`src/rtl/mips_mem_pkg.sv`:
```
`default_nettype none
// ============================================================================
// mips_mem_pkg -- memory-map constants and store-buffer entry type
// Rev 1.0
// ============================================================================
package mips_mem_pkg;

   localparam logic [7:0] ADDR_PORT0   = 8'hFD;
   localparam logic [7:0] ADDR_PORT1   = 8'hFE;
   localparam logic [7:0] ADDR_OUTPORT = 8'hFF;

   // Entry fields are sized for the widest supported configuration; narrower
   // instances zero-extend into them and the unused upper bits are constant.
   localparam int SB_MAX_AW = 16;
   localparam int SB_MAX_DW = 64;

   typedef struct packed {
      logic                 valid;
      logic [SB_MAX_AW-1:0] addr;
      logic [SB_MAX_DW-1:0] data;
   } sb_entry_t;

endpackage
`default_nettype wire

```
`src/rtl/store_buffer_match.sv`:
```
`default_nettype none
// ============================================================================
// store_buffer_match -- address compare with youngest-entry priority select
// Rev 1.0
// ============================================================================
module store_buffer_match #(
   parameter int DEPTH = 4,
   parameter int AW    = 8,
   parameter int DW    = 32,
   localparam int PW   = $clog2(DEPTH)
) (
   input  logic [DEPTH-1:0]         valid,
   input  logic [DEPTH-1:0][AW-1:0] addr,
   input  logic [DEPTH-1:0][DW-1:0] data,
   input  logic [PW-1:0]            oldest,
   input  logic [AW-1:0]            ld_addr,
   output logic                     hit,
   output logic [DW-1:0]            hit_data
);

   logic [DEPTH-1:0] eq;
   logic [PW-1:0]    idx;

   generate
      for (genvar i = 0; i < DEPTH; i++) begin : g_cmp
         assign eq[i] = valid[i] && (addr[i] == ld_addr);
      end
   endgenerate

   // Walk from the tail slot forward (oldest to youngest); the last match wins.
   always_comb begin
      hit      = 1'b0;
      hit_data = '0;
      idx      = '0;
      for (int k = 0; k < DEPTH; k++) begin
         idx = oldest + PW'(k);
         if (eq[idx]) begin
            hit      = 1'b1;
            hit_data = data[idx];
         end
      end
   end

endmodule
`default_nettype wire

```
`src/rtl/store_buffer.sv`:
```
`default_nettype none
// ============================================================================
// store_buffer -- circular store FIFO draining into the data memory port.
// Optional macro STORE_BUFFER_FWD_EN: forward matching store data to loads.
// Rev 1.0
// ============================================================================
module store_buffer
   import mips_mem_pkg::*;
#(
   parameter int DEPTH = 4,
   parameter int AW    = 8,
   parameter int DW    = 32
) (
   input  logic          clk,
   input  logic          rst,
   input  logic          st_valid,
   input  logic [AW-1:0] st_addr,
   input  logic [DW-1:0] st_data,
   output logic          st_ready,
   input  logic          ld_valid,
   input  logic [AW-1:0] ld_addr,
   output logic          ld_fwd_valid,
   output logic [DW-1:0] ld_fwd_data,
   output logic          ld_stall,
   output logic [AW-1:0] mem_addr,
   output logic [DW-1:0] mem_data_in,
   output logic          mem_write_en,
   output logic          empty,
   output logic          ro_drop
);

   localparam int PW = $clog2(DEPTH);
   localparam int CW = PW + 1;

   sb_entry_t     entries_q [DEPTH];
   sb_entry_t     entries_d [DEPTH];
   logic [PW-1:0] head_q, head_d;
   logic [PW-1:0] tail_q, tail_d;
   logic [CW-1:0] count_q, count_d;
   logic          ro_drop_q, ro_drop_d;

   logic          is_ro, push, pop;
   sb_entry_t     head_ent;
   logic [DEPTH-1:0]         ent_valid;
   logic [DEPTH-1:0][AW-1:0] ent_addr;
   logic [DEPTH-1:0][DW-1:0] ent_data;
   logic          hit;
   logic [DW-1:0] hit_data;
   logic          unused_entry_bits;

   assign st_ready = (count_q != CW'(DEPTH));
   assign empty    = (count_q == '0);
   assign ro_drop  = ro_drop_q;
   assign is_ro    = (st_addr == AW'(ADDR_PORT0)) || (st_addr == AW'(ADDR_PORT1));
   assign push     = st_valid && st_ready && !is_ro;
   // Holding the drain off during reset keeps discarded stores out of memory.
   assign pop      = !rst && !ld_valid && !empty;
   assign head_ent = entries_q[head_q];

   generate
      for (genvar i = 0; i < DEPTH; i++) begin : g_unpack
         assign ent_valid[i] = entries_q[i].valid;
         assign ent_addr[i]  = entries_q[i].addr[AW-1:0];
         assign ent_data[i]  = entries_q[i].data[DW-1:0];
      end
   endgenerate

   always_comb begin
      unused_entry_bits = 1'b0;
      for (int i = 0; i < DEPTH; i++) begin
         unused_entry_bits = unused_entry_bits ^ (^entries_q[i].addr) ^ (^entries_q[i].data);
      end
   end

   // The tail slot is the oldest position when full and invalid otherwise.
   store_buffer_match #(
      .DEPTH (DEPTH),
      .AW    (AW),
      .DW    (DW)
   ) u_match (
      .valid    (ent_valid),
      .addr     (ent_addr),
      .data     (ent_data),
      .oldest   (tail_q),
      .ld_addr  (ld_addr),
      .hit      (hit),
      .hit_data (hit_data)
   );

`ifdef STORE_BUFFER_FWD_EN
   assign ld_fwd_valid = hit;
   assign ld_fwd_data  = hit_data;
   assign ld_stall     = 1'b0;
`else
   logic unused_hit_data;
   assign unused_hit_data = ^hit_data;
   assign ld_fwd_valid    = 1'b0;
   assign ld_fwd_data     = '0;
   assign ld_stall        = hit;
`endif

   always_comb begin
      mem_write_en = 1'b0;
      mem_addr     = '0;
      mem_data_in  = '0;
      if (ld_valid) begin
         mem_addr = ld_addr;
      end else if (pop) begin
         mem_write_en = 1'b1;
         mem_addr     = head_ent.addr[AW-1:0];
         mem_data_in  = head_ent.data[DW-1:0];
      end
   end

   always_comb begin
      entries_d = entries_q;
      head_d    = head_q;
      tail_d    = tail_q;
      count_d   = count_q;
      ro_drop_d = st_valid && st_ready && is_ro;
      if (push) begin
         entries_d[tail_q].valid = 1'b1;
         entries_d[tail_q].addr  = SB_MAX_AW'(st_addr);
         entries_d[tail_q].data  = SB_MAX_DW'(st_data);
         tail_d                  = tail_q + PW'(1);
      end
      if (pop) begin
         entries_d[head_q].valid = 1'b0;
         head_d                  = head_q + PW'(1);
      end
      case ({push, pop})
         2'b10:   count_d = count_q + CW'(1);
         2'b01:   count_d = count_q - CW'(1);
         default: count_d = count_q;
      endcase
   end

   always_ff @(posedge clk) begin
      if (rst) begin
         count_q   <= '0;
         head_q    <= '0;
         tail_q    <= '0;
         ro_drop_q <= 1'b0;
         for (int i = 0; i < DEPTH; i++) begin
            entries_q[i].valid <= 1'b0;
         end
      end else begin
         count_q   <= count_d;
         head_q    <= head_d;
         tail_q    <= tail_d;
         ro_drop_q <= ro_drop_d;
         entries_q <= entries_d;
      end
   end

endmodule
`default_nettype wire

```
`config.mk`:
```
export PLATFORM = asap7
export DESIGN_NAME = store_buffer
export DESIGN_NICKNAME = d
export VERILOG_FILES = /design/src/rtl/mips_mem_pkg.sv /design/src/rtl/store_buffer_match.sv /design/src/rtl/store_buffer.sv
export SDC_FILE = /design/constraint.sdc
export NUM_CORES = 1
export LEC_CHECK = 0
export BUFFER_PORTS_ARGS = -buffer_cell BUFx3_ASAP7_75t_R
export CORE_ASPECT_RATIO = 1.25
export CORE_UTILIZATION = 55
export CORNER = BC
export CTS_BUF_LIST = BUFx4_ASAP7_75t_R BUFx8_ASAP7_75t_R
export CTS_CLUSTER_DIAMETER = 30
export DETAILED_ROUTE_END_ITERATION = 12
export PLACE_DENSITY = 0.78
export SLEW_MARGIN = 20
export SYNTH_ARGS = -nofsm -noshare
export SYNTH_HDL_FRONTEND = slang
export SYNTH_SLANG_ARGS = --single-unit
```
`constraint.sdc`:
```
# times in ps, capacitances in fF
create_clock -name clk -period 210 [get_ports clk]
set_clock_uncertainty 5 [all_clocks]
set_input_delay 10.5 -clock clk [delete_from_list [all_inputs] [get_ports clk]]
set_output_delay 10.5 -clock clk [all_outputs]
set_load 1 [all_outputs]
```
==> results of run 1 <==
-- synth_stat cells, types with 4 or more instances --
cell type and instances:
OA211x2 74, AO21x2 40, NOR2x1 125, BUFx6f 8, BUFx2 68, BUFx12f 12, AND2x2 47, OR3x4 4
AO21x1 131, OA21x2 34, DFFHQNx1 172, OR5x1 5, XNOR2x2 34, NAND2x1 72, AOI221x1 4, BUFx3 14
AND4x2 6, OAI21x1 11, OR2x2 9, INVx1 79, AO32x1 8
-- metrics by stage --
stage                     setup slack [ps]  cell area [um^2]  setup TNS (ps)   util
after floorplan                       13.1               128               0      -
after global placement                13.2               134               0  0.592
after detailed placement              9.51               134               0  0.592
after CTS                            -39.0               154           -1390  0.680
after global routing                 -51.3               157           -1980  0.694
final                                -44.0               157           -1571  0.694
-- metal layers --
metal  part of all wire  wire, um  GRT usage  vias to the layer above
M1                    -         -          -                     3773
M2                 0.35       971      0.235                     5008
M3                 0.53      1450      0.244                      547
M4                0.092       254     0.0283                       91
M5                0.030        84     0.0307                        0
M6                    0         0          0                        0
M7                    0         0          0                        -
-- flip-flops by register name, summed over array words and instances (netlist names) --
name,cells
count_q,3
ro_drop,1
tail_q,2
ent_addr,32
head_q,2
ent_data,128
ent_valid,4
-- timing repair --
action	CTS	global route
endpoints found under the hold margin	172	2
setup buffers	10	11
setup endpoints to repair	42	51
cloned	6	5
hold buffers	176	2
gates resized for setup	29	26
pin swaps	8	24
-- report_power, final --
| group | switching [uW] | total, uW | internal, uW |
|---|---|---|---|
| registers | 341 | 2290 | 1950 |
| clock network | 487 | 903 | 416 |
| logic | 715 | 1870 | 1160 |
| total | 1540 | 5060 | 3520 |
-- worst reg2reg max path, stage delays in order, from the launching register on --
cell	delay, ps
DFFHQNx1	39
BUFx3	17
NAND2x2	9
OA211x2	25
AND4x2	47
BUFx6f	27
NOR2x2	13
AO21x1	17
BUFx3	12
-- logic make-up after synthesis --
family / Yosys count
other: 1
and+or+nand+nor: 284
xor gates and xnor gates: 35
DFF: 172
AOI/OAI and AO/OA: 304
buffers and inverters: 183
-- layout make-up --
cell class                 count  area (um^2)
tie                           33         1.44
sequential                   172         50.2
inverter                      81         3.62
fill                        1101         69.4
multi-input combinational    623         63.5
clock inverter                14         1.17
clock buffer                  18         3.08
timing repair buffer         345         30.9
tap                          124         3.62
-- cells in the final DEF (no fill, tap or decap), types with 4 or more instances in the layout --
master      n
XNOR2x2    34
AOI221x1    4
AND4x2      6
OR5x1       5
TIELOx1    33
NAND2x1    57
NOR2x1    123
BUFx8      18
NAND2x2    17
OA211x2    74
AO21x2     40
BUFx3     129
OR2x2       9
OA21x2     34
BUFx4       4
DFFHQNx1  171
BUFx6f     22
INVx1      79
AO32x1      8
AO21x1    131
INVx4       7
OAI21x1    11
OR3x4       4
BUFx4f      4
BUFx12f     6
BUFx2     177
AND2x2     47
-- worst max path at each step --
stage                                  from                      to  cells past startpoint
global route         head_q[1]$_SDFFE_PP0P_             mem_addr[3]                      7
global placement    count_q[1]$_SDFFE_PP0P_  ent_data[82]$_DFFE_PN_                      6
CTS                   ent_addr[4]$_DFFE_PN_                ld_stall                      6
finish               head_q[1]$_SDFFE_PP0P_             mem_addr[3]                      7
detailed placement  count_q[1]$_SDFFE_PP0P_  ent_data[84]$_DFFE_PN_                      6
floorplan           count_q[1]$_SDFFE_PP0P_   ent_addr[0]$_DFFE_PN_                      6
==> flow_metrics.env, run 1 <==
export IMPL_status="complete, but fails checks"
export IMPL_violations="setup timing"
export IMPL_ir_drop_v=0.0108
export IMPL_ant_nets=0
export IMPL_synth_seq_cells=172
export IMPL_hp_class="input pin to register"
export IMPL_avgSynthCellArea_um2=0.130
export IMPL_yosysSeqAreaShare=0.396
export IMPL_final_hold_viol_count=0
export IMPL_synth_xor_area_frac=0.0443
export IMPL_crit_required_ps=195
export IMPL_gp_congestion=0.573
export IMPL_antenna_cells=0
export IMPL_clk_latency_ps=59
export IMPL_rows=62
export IMPL_crit_slowest_cell="DFFHQNx3"
export IMPL_grt_pass1_wl_um=4310
export IMPL_drc=0
export IMPL_cp_arrival_ps=239
export IMPL_min_from="st_addr[1]"
export IMPL_grt_overflow_total=0
export IMPL_min_to="ent_addr[1]$_DFFE_PN_"
export IMPL_maxCapViolations=0
export IMPL_synth_comb_area_leader="compound AO/OA/AOI/OAI gates"
export IMPL_cts_root_buf="BUFx4"
export IMPL_syn_to_final_growth_pct=24.2
export IMPL_io_pins=130
export IMPL_path_buf_inv=3
export IMPL_drt_iter0_drc=197
export IMPL_cts_buffers=17
export IMPL_whs_ps=3.54
export IMPL_crit_path_start_kind="register"
export IMPL_netlist_instances=979
export IMPL_rr_startpoint="count_q[0]$_SDFFE_PP0P_"
export IMPL_clkSinkCount=172
export IMPL_ys_types=37
export IMPL_synth_ff_type="DFFHQNx1"
export IMPL_setup_violations=46
export IMPL_drv_slew=0
export IMPL_reg2reg_slack_ps=-3
export IMPL_yosys_area_share_simple=0.205
export IMPL_path_class="register to primary output"
export IMPL_cp_cell_sequence="BUFx6f > BUFx12f > NAND2x1 > OA211x2 > AO21x1 > AO32x1 > BUFx3"
export IMPL_synth_top_area_share=0.396
export IMPL_drt_total_wl_um=2760
export IMPL_netlist_area_um2=127
export IMPL_r2r_end="ent_addr[0]$_DFFE_PN_"
export IMPL_die_area_um2=296
export IMPL_hold_depth=5
export IMPL_vias=9419
export IMPL_synthAdderAreaFrac=0
export IMPL_wl_per_cell_um=1.96
export IMPL_ys_top_cells_by_area="DFFHQNx1, AO21x1, NOR2x1"
export IMPL_clkTransAtPathRegs_ps=15
export IMPL_async_flop_share=0
export IMPL_fmax_mhz=3940
export IMPL_final_min_clock_period_ps=254
export IMPL_rsz0062_at_grt="true"
export IMPL_cts_tree="done"
export IMPL_hpwl_um=1630
export IMPL_core_um2=227
export IMPL_vias_per_cell=6.68
export IMPL_report_power_total_uw=5060
export IMPL_power_density_nw_per_um2=32200
export IMPL_dp_cells=1168
export IMPL_grt_util_all_layers=0.111
export IMPL_slew_headroom=0.746
export IMPL_grt_pass1_vias=8885
export IMPL_period_share=1.21
export IMPL_worst_pin_slew_ps=81.2
export IMPL_synth_top_area_cell="DFFHQNx1"
export IMPL_first_pass_iters=4
export IMPL_path_delay_family="compound AO/OA/AOI/OAI gates"
export IMPL_synth_compound_area_frac=0.244
export IMPL_die_w_um=15.6
export IMPL_end_kind="primary output"
export IMPL_ctsLongestPathBuffers=2
export IMPL_cpPeakStageDelay_ps=54
export IMPL_stdcell_count=1410
export IMPL_reg2reg_depth=8
export IMPL_h_tree_depth=4
export IMPL_setup_ws_ps=-44.0
export IMPL_synth_warnings=1
export IMPL_p_leak_uw=0.109
export IMPL_crit_path_max_fanout=8
export IMPL_drive_above_1_share=0.508
export IMPL_die_h_um=19.0
export IMPL_grt_max_degree=43
export IMPL_numPortBuffers=96
export IMPL_final_nets=1325
export IMPL_start_util=0.559
Power figures use the tool's default switching activity.
==> run 2: changes to the inputs <==
- PLACE_DENSITY: 0.78 -> 0.76
- SYNTH_HIERARCHICAL: unset -> 1
- SYNTH_MINIMUM_KEEP_SIZE: unset -> 0
==> run 2 against run 1 <==
  * The run still ends with setup timing unresolved
  * Synthesized cell count rose by 4.8%
  * Maximum frequency grew 1.6%
  * Register-to-register slack lost 26 ps
  * Via count grew 11%
  * Largest power group unchanged
==> flow_metrics.env, run 2 <==
export IMPL_status="complete, but fails checks"
export IMPL_violations="setup timing"
export IMPL_cts_root_buf="BUFx4"
export IMPL_vias_per_cell=6.98
export IMPL_io_pins=130
export IMPL_drv_slew=0
export IMPL_drc=0
export IMPL_h_tree_depth=4
export IMPL_drive_above_1_share=0.595
export IMPL_period_share=1.19
export IMPL_cts_tree="done"
export IMPL_syn_to_final_growth_pct=36.1
export IMPL_final_hold_viol_count=0
export IMPL_crit_slowest_cell="DFFHQNx3"
export IMPL_cp_arrival_ps=235
export IMPL_setup_ws_ps=-40.0
export IMPL_hpwl_um=1590
export IMPL_fillCellCount=997
export IMPL_crit_cells=6
export IMPL_dp_worst_setup_slack_ps=2.55
export IMPL_reg2reg_slack_ps=-29
export IMPL_netlist_area_um2=129
export IMPL_grt_pass1_vias=8810
export IMPL_regArea_um2=50.2
export IMPL_hp_class="input pin to register"
export IMPL_clkSinkCount=172
export IMPL_path_class="register to primary output"
export IMPL_synth_warnings=33
export IMPL_rsz0062_at_grt="true"
export IMPL_cpPeakStageDelay_ps=56
export IMPL_ctsLongestPathBuffers=2
export IMPL_min_from="st_addr[3]"
export IMPL_crit_path_end="mem_addr[2]"
export IMPL_mostFrequentLayoutCells="OA21x2, DFFHQNx1, BUFx2"
export IMPL_stdcell_count=1504
export IMPL_grt_overflow_total=0
export IMPL_antenna_cells=0
export IMPL_reg2reg_depth=11
export IMPL_largest_register_ffs=128
export IMPL_die_area_um2=300
export IMPL_cts_buffers=17
export IMPL_crit_path_start_kind="register"
export IMPL_crit_start="head_q[0]$_SDFFE_PP0P_"
export IMPL_first_pass_iters=4
export IMPL_drt_iter0_drc=229
export IMPL_crit_path_max_fanout=16
export IMPL_maxCapViolations=0
export IMPL_r2r_end="ent_data[14]$_DFFE_PN_"
export IMPL_clk_latency_ps=60
export IMPL_cpMostUsedCell="BUFx3"
export IMPL_wl_per_cell_um=2.24
export IMPL_numPortBuffers=96
export IMPL_gp_congestion=0.583
export IMPL_die_h_um=19.1
export IMPL_ant_nets=0
export IMPL_netlist_instances=1026
export IMPL_final_common_cell="OA21x2"
export IMPL_setup_violations=193
export IMPL_avgSynthCellArea_um2=0.126
export IMPL_ir_drop_v=0.0129
export IMPL_vias=10500
export IMPL_p_leak_uw=0.139
export IMPL_drt_total_wl_um=3370
export IMPL_power_density_nw_per_um2=28200
export IMPL_die_w_um=15.7
export IMPL_rows=63
export IMPL_multi_input_area_um2=68.5
export IMPL_fmax_mhz=4000
export IMPL_final_min_clock_period_ps=250
export IMPL_crit_required_ps=195
export IMPL_final_nets=1417
export IMPL_grt_max_degree=49
export IMPL_dp_cells=1202
export IMPL_grt_util_all_layers=0.106
export IMPL_clkTransAtPathRegs_ps=15
export IMPL_path_delay_family="compound AO/OA/AOI/OAI gates"
export IMPL_worst_pin_slew_ps=48.4
export IMPL_core_um2=232
export IMPL_path_buf_inv=3
export IMPL_slew_headroom=0.849
export IMPL_end_kind="primary output"
export IMPL_start_util=0.555
export IMPL_cp_cell_sequence="BUFx3 > BUFx6f > OA211x2 > AO21x1 > AO32x1 > BUFx3"
export IMPL_grt_pass1_wl_um=4160
export IMPL_rr_startpoint="count_q[2]$_SDFFE_PP0P_"
run 2: worst min path at each step:
stage	cells past startpoint	slack (ps)	to
global route	5	0.2	ent_addr[3]$_DFFE_PN_
CTS	5	0.3	ent_addr[4]$_DFFE_PN_
finish	5	3	ent_addr[3]$_DFFE_PN_
detailed placement	2	19	ro_drop$_SDFF_PP0_
global placement	2	18	ro_drop$_SDFF_PP0_
floorplan	1	5	ro_drop$_SDFF_PP0_
run 2: worst min-delay path, delay by kind of cell:
family / cells / cell delay [ps]
compound gates: 1 / 17
buf+inv: 4 / 52
run 2: routing by layer:
metal  up-vias  track usage  routed length [um]  share of wire
M7           -            0                   0              0
M6           0            0                   0              0
M5           0       0.0341                 120          0.036
M4         124       0.0267                 379           0.11
M3         735        0.218                1720           0.51
M2        5681        0.236                1150           0.34
M1        3960            -                   -              -
run 2: final cells by class:
type,count,share of cell area
Timing Repair inverter,1,0.000249
Clock buffer,18,0.0175
Inverter,116,0.0291
Timing Repair Buffer,396,0.238
Multi-Input combinational cell,628,0.390
Sequential cell,172,0.286
Tap cell,126,0.0209
Clock inverter,14,0.0101
Tie cell,33,0.00822
run 2: report_power, final:
group          leakage [uW]  total, uW  internal (uW)  switching, uW
registers            0.0244       2080           1770            304
clock network       0.00373        947            428            520
logic                 0.111       1930           1180            742
run 2: metrics by stage:
step	hold WS [ps]	instance area [um^2]	TNS (ps)	power (uW)	utilization
6_report	3.45	176	-4035	4950	0.756
3_5_place_dp	19.1	137	0	3560	0.588
4_1_cts	0.333	158	-1272	4650	0.679
3_3_place_gp	18.5	137	0	3550	0.588
5_1_grt	0.166	176	-4772	5070	0.756
2_1_floorplan	5.05	130	0	3380	-
run 2: what timing repair did:
item                       CTS  global route
hold buffers               164             3
gates cloned                 4            40
setup endpoints to repair   42           178
pin swaps                    8            25
setup buffers               23            36
resized for setup           36           186
hold endpoints to repair   172             3
==> run 3: changes to the inputs <==
- HOLD_SLACK_MARGIN: unset -> 15.0
==> run 3 against run 2 <==
  * The flow still finishes with violations (setup timing)
  * Via count grew 1.8%
  * Sequential share of layout area shrank 0.49 points
  * Register-to-register slack lost 6 ps
  * Count of clock-buffer cells in the layout is the same
  * Non-clock buffer count grew 40
  * Clock power grew 0.4%
  * Final cell count grew 2.6%
  * Critical path depth is the same
  * Sequential cell count is the same
  * Design area grew 1.8%
  * Power shrank 0.36%
  * Critical path type unchanged
  * Largest cell class unchanged
==> flow_metrics.env, run 3 (synthesis results as in run 2) <==
export IMPL_status="complete, but fails checks"
export IMPL_violations="setup timing"
export IMPL_setup_ws_ps=-41.2
export IMPL_drt_iter0_drc=138
export IMPL_r2r_end="ent_data[10]$_DFFE_PN_"
export IMPL_drc=0
export IMPL_crit_path_start_kind="register"
export IMPL_h_tree_depth=4
export IMPL_pwr_share_clk=0.193
export IMPL_period_share=1.20
export IMPL_drv_slew=0
export IMPL_wl_per_cell_um=2.24
export IMPL_cts_root_buf="BUFx4"
export IMPL_final_min_clock_period_ps=251
export IMPL_grt_max_degree=49
export IMPL_grt_util_all_layers=0.107
export IMPL_p_switching_uw=1570
export IMPL_ant_nets=0
export IMPL_antenna_cells=0
export IMPL_whs_ps=20.8
export IMPL_cts_buffers=17
export IMPL_end_kind="primary output"
export IMPL_largest_register_ffs=128
export IMPL_min_to="ent_data[102]$_DFFE_PN_"
export IMPL_die_w_um=15.7
export IMPL_cts_tree="done"
export IMPL_vias=10686
export IMPL_min_from="st_data[6]"
export IMPL_intPower_uw=3360
export IMPL_clkTransAtPathRegs_ps=16
export IMPL_place_area_um2=137
export IMPL_gp_congestion=0.583
export IMPL_path_class="register to primary output"
export IMPL_final_hold_viol_count=0
export IMPL_final_common_cell="BUFx2"
export IMPL_multi_input_area_um2=68.9
export IMPL_maxCapViolations=0
export IMPL_grt_overflow_total=0
export IMPL_slew_headroom=0.846
export IMPL_power_density_nw_per_um2=27600
export IMPL_clkSinkCount=172
export IMPL_die_area_um2=300
export IMPL_rows=63
export IMPL_rsz0062_at_grt="true"
export IMPL_m4_length_um=388
export IMPL_crit_start="head_q[0]$_SDFFE_PP0P_"
export IMPL_drive_above_1_share=0.613
export IMPL_grt_pass1_wl_um=4220
export IMPL_drt_total_wl_um=3450
export IMPL_hold_depth=7
export IMPL_report_power_total_uw=4930
export IMPL_syn_to_final_growth_pct=38.5
export IMPL_worst_pin_slew_ps=49.4
export IMPL_cp_arrival_ps=236
export IMPL_wl_m2_um=1150
export IMPL_ir_drop_v=0.0122
export IMPL_switching_share=0.319
export IMPL_reg2reg_slack_ps=-35
export IMPL_die_h_um=19.1
export IMPL_start_util=0.555
export IMPL_setup_violations=198
export IMPL_fillCellCount=966
export IMPL_mostFrequentLayoutCells="BUFx2, OA21x2, DFFHQNx1"
export IMPL_fmax_mhz=3980
export IMPL_combPwrFrac=0.384
export IMPL_reg2reg_depth=11
export IMPL_vias_per_cell=6.93
export IMPL_clk_latency_ps=59
export IMPL_core_um2=232
export IMPL_p_seq_frac=0.423
export IMPL_io_pins=130
export IMPL_numPortBuffers=96
export IMPL_crit_required_ps=195
export IMPL_hpwl_um=1590
export IMPL_grt_pass1_vias=9000
export IMPL_first_pass_iters=4
export IMPL_regArea_um2=50.2
export IMPL_rr_startpoint="count_q[2]$_SDFFE_PP0P_"
export IMPL_p_leak_uw=0.141
export IMPL_finalInstanceArea_um2=179
export IMPL_hp_class="input pin to register"
export IMPL_route_m3_wl_um=1780
export IMPL_ctsLongestPathBuffers=2
export IMPL_final_nets=1456
export IMPL_crit_path_max_fanout=32
## run 3: worst max path at each step
stage,to,slack [ps],cells after the start
after floorplan,ent_addr[10]$_DFFE_PN_,10,7
after global placement,ent_data[106]$_DFFE_PN_,4,6
after detailed placement,ent_data[106]$_DFFE_PN_,3,6
after CTS,mem_addr[7],-34,6
after global routing,mem_addr[4],-46,6
final,mem_addr[4],-41,6
## run 3: routing by layer
layer / vias to the layer above / share of wire / GRT usage
M7: - / 0 / 0
M5: 0 / 0.037 / 0.0344
M1: 4035 / - / -
M4: 127 / 0.11 / 0.0282
M2: 5744 / 0.33 / 0.235
M3: 780 / 0.52 / 0.224
M6: 0 / 0 / 0
## run 3: power by group through the flow
stage / combinational, uW / clock, uW / sequential, uW
5_1_grt: 1960 / 986 / 2100
3_3_place_gp: 1470 / 0 / 2080
3_5_place_dp: 1490 / 0 / 2080
6_report: 1900 / 951 / 2090
4_1_cts: 1700 / 946 / 2020
2_1_floorplan: 1320 / 0 / 2050
## run 3: area by class of cell
class                           count  share of cell area
Sequential cell                   172               0.281
Clock buffer                       18              0.0172
Clock inverter                     14             0.00995
Tap cell                          126              0.0205
Inverter                          116              0.0286
Timing Repair inverter              1            0.000245
Timing Repair Buffer              436               0.249
Tie cell                           33             0.00807
Multi-Input combinational cell    627               0.385
## run 3: what timing repair did
action	in CTS	in global routing
setup buffers	23	36
endpoints found under the hold margin	172	0
hold buffers	215	0
gates resized for setup	36	191
gates cloned	4	33
setup endpoints to repair	42	190
pin swaps	8	18
## run 3: worst max-delay path, stage by stage (launching register included)
cell      delay [ps]
DFFHQNx3          55
BUFx12f           19
NAND2x1            9
OA211x2           28
AO21x1            16
AO32x1            23
BUFx3             13
## run 3: metrics by stage
stage,instances,utilization,worst slack [ps],TNS [ps]
global route,1543,0.769,-46.5,-4752
global placement,1202,0.588,3.85,0
finish,1543,0.769,-41.2,-3844
detailed placement,1202,0.588,2.55,0
CTS,1476,0.695,-34.4,-1272
floorplan,1058,-,9.65,0
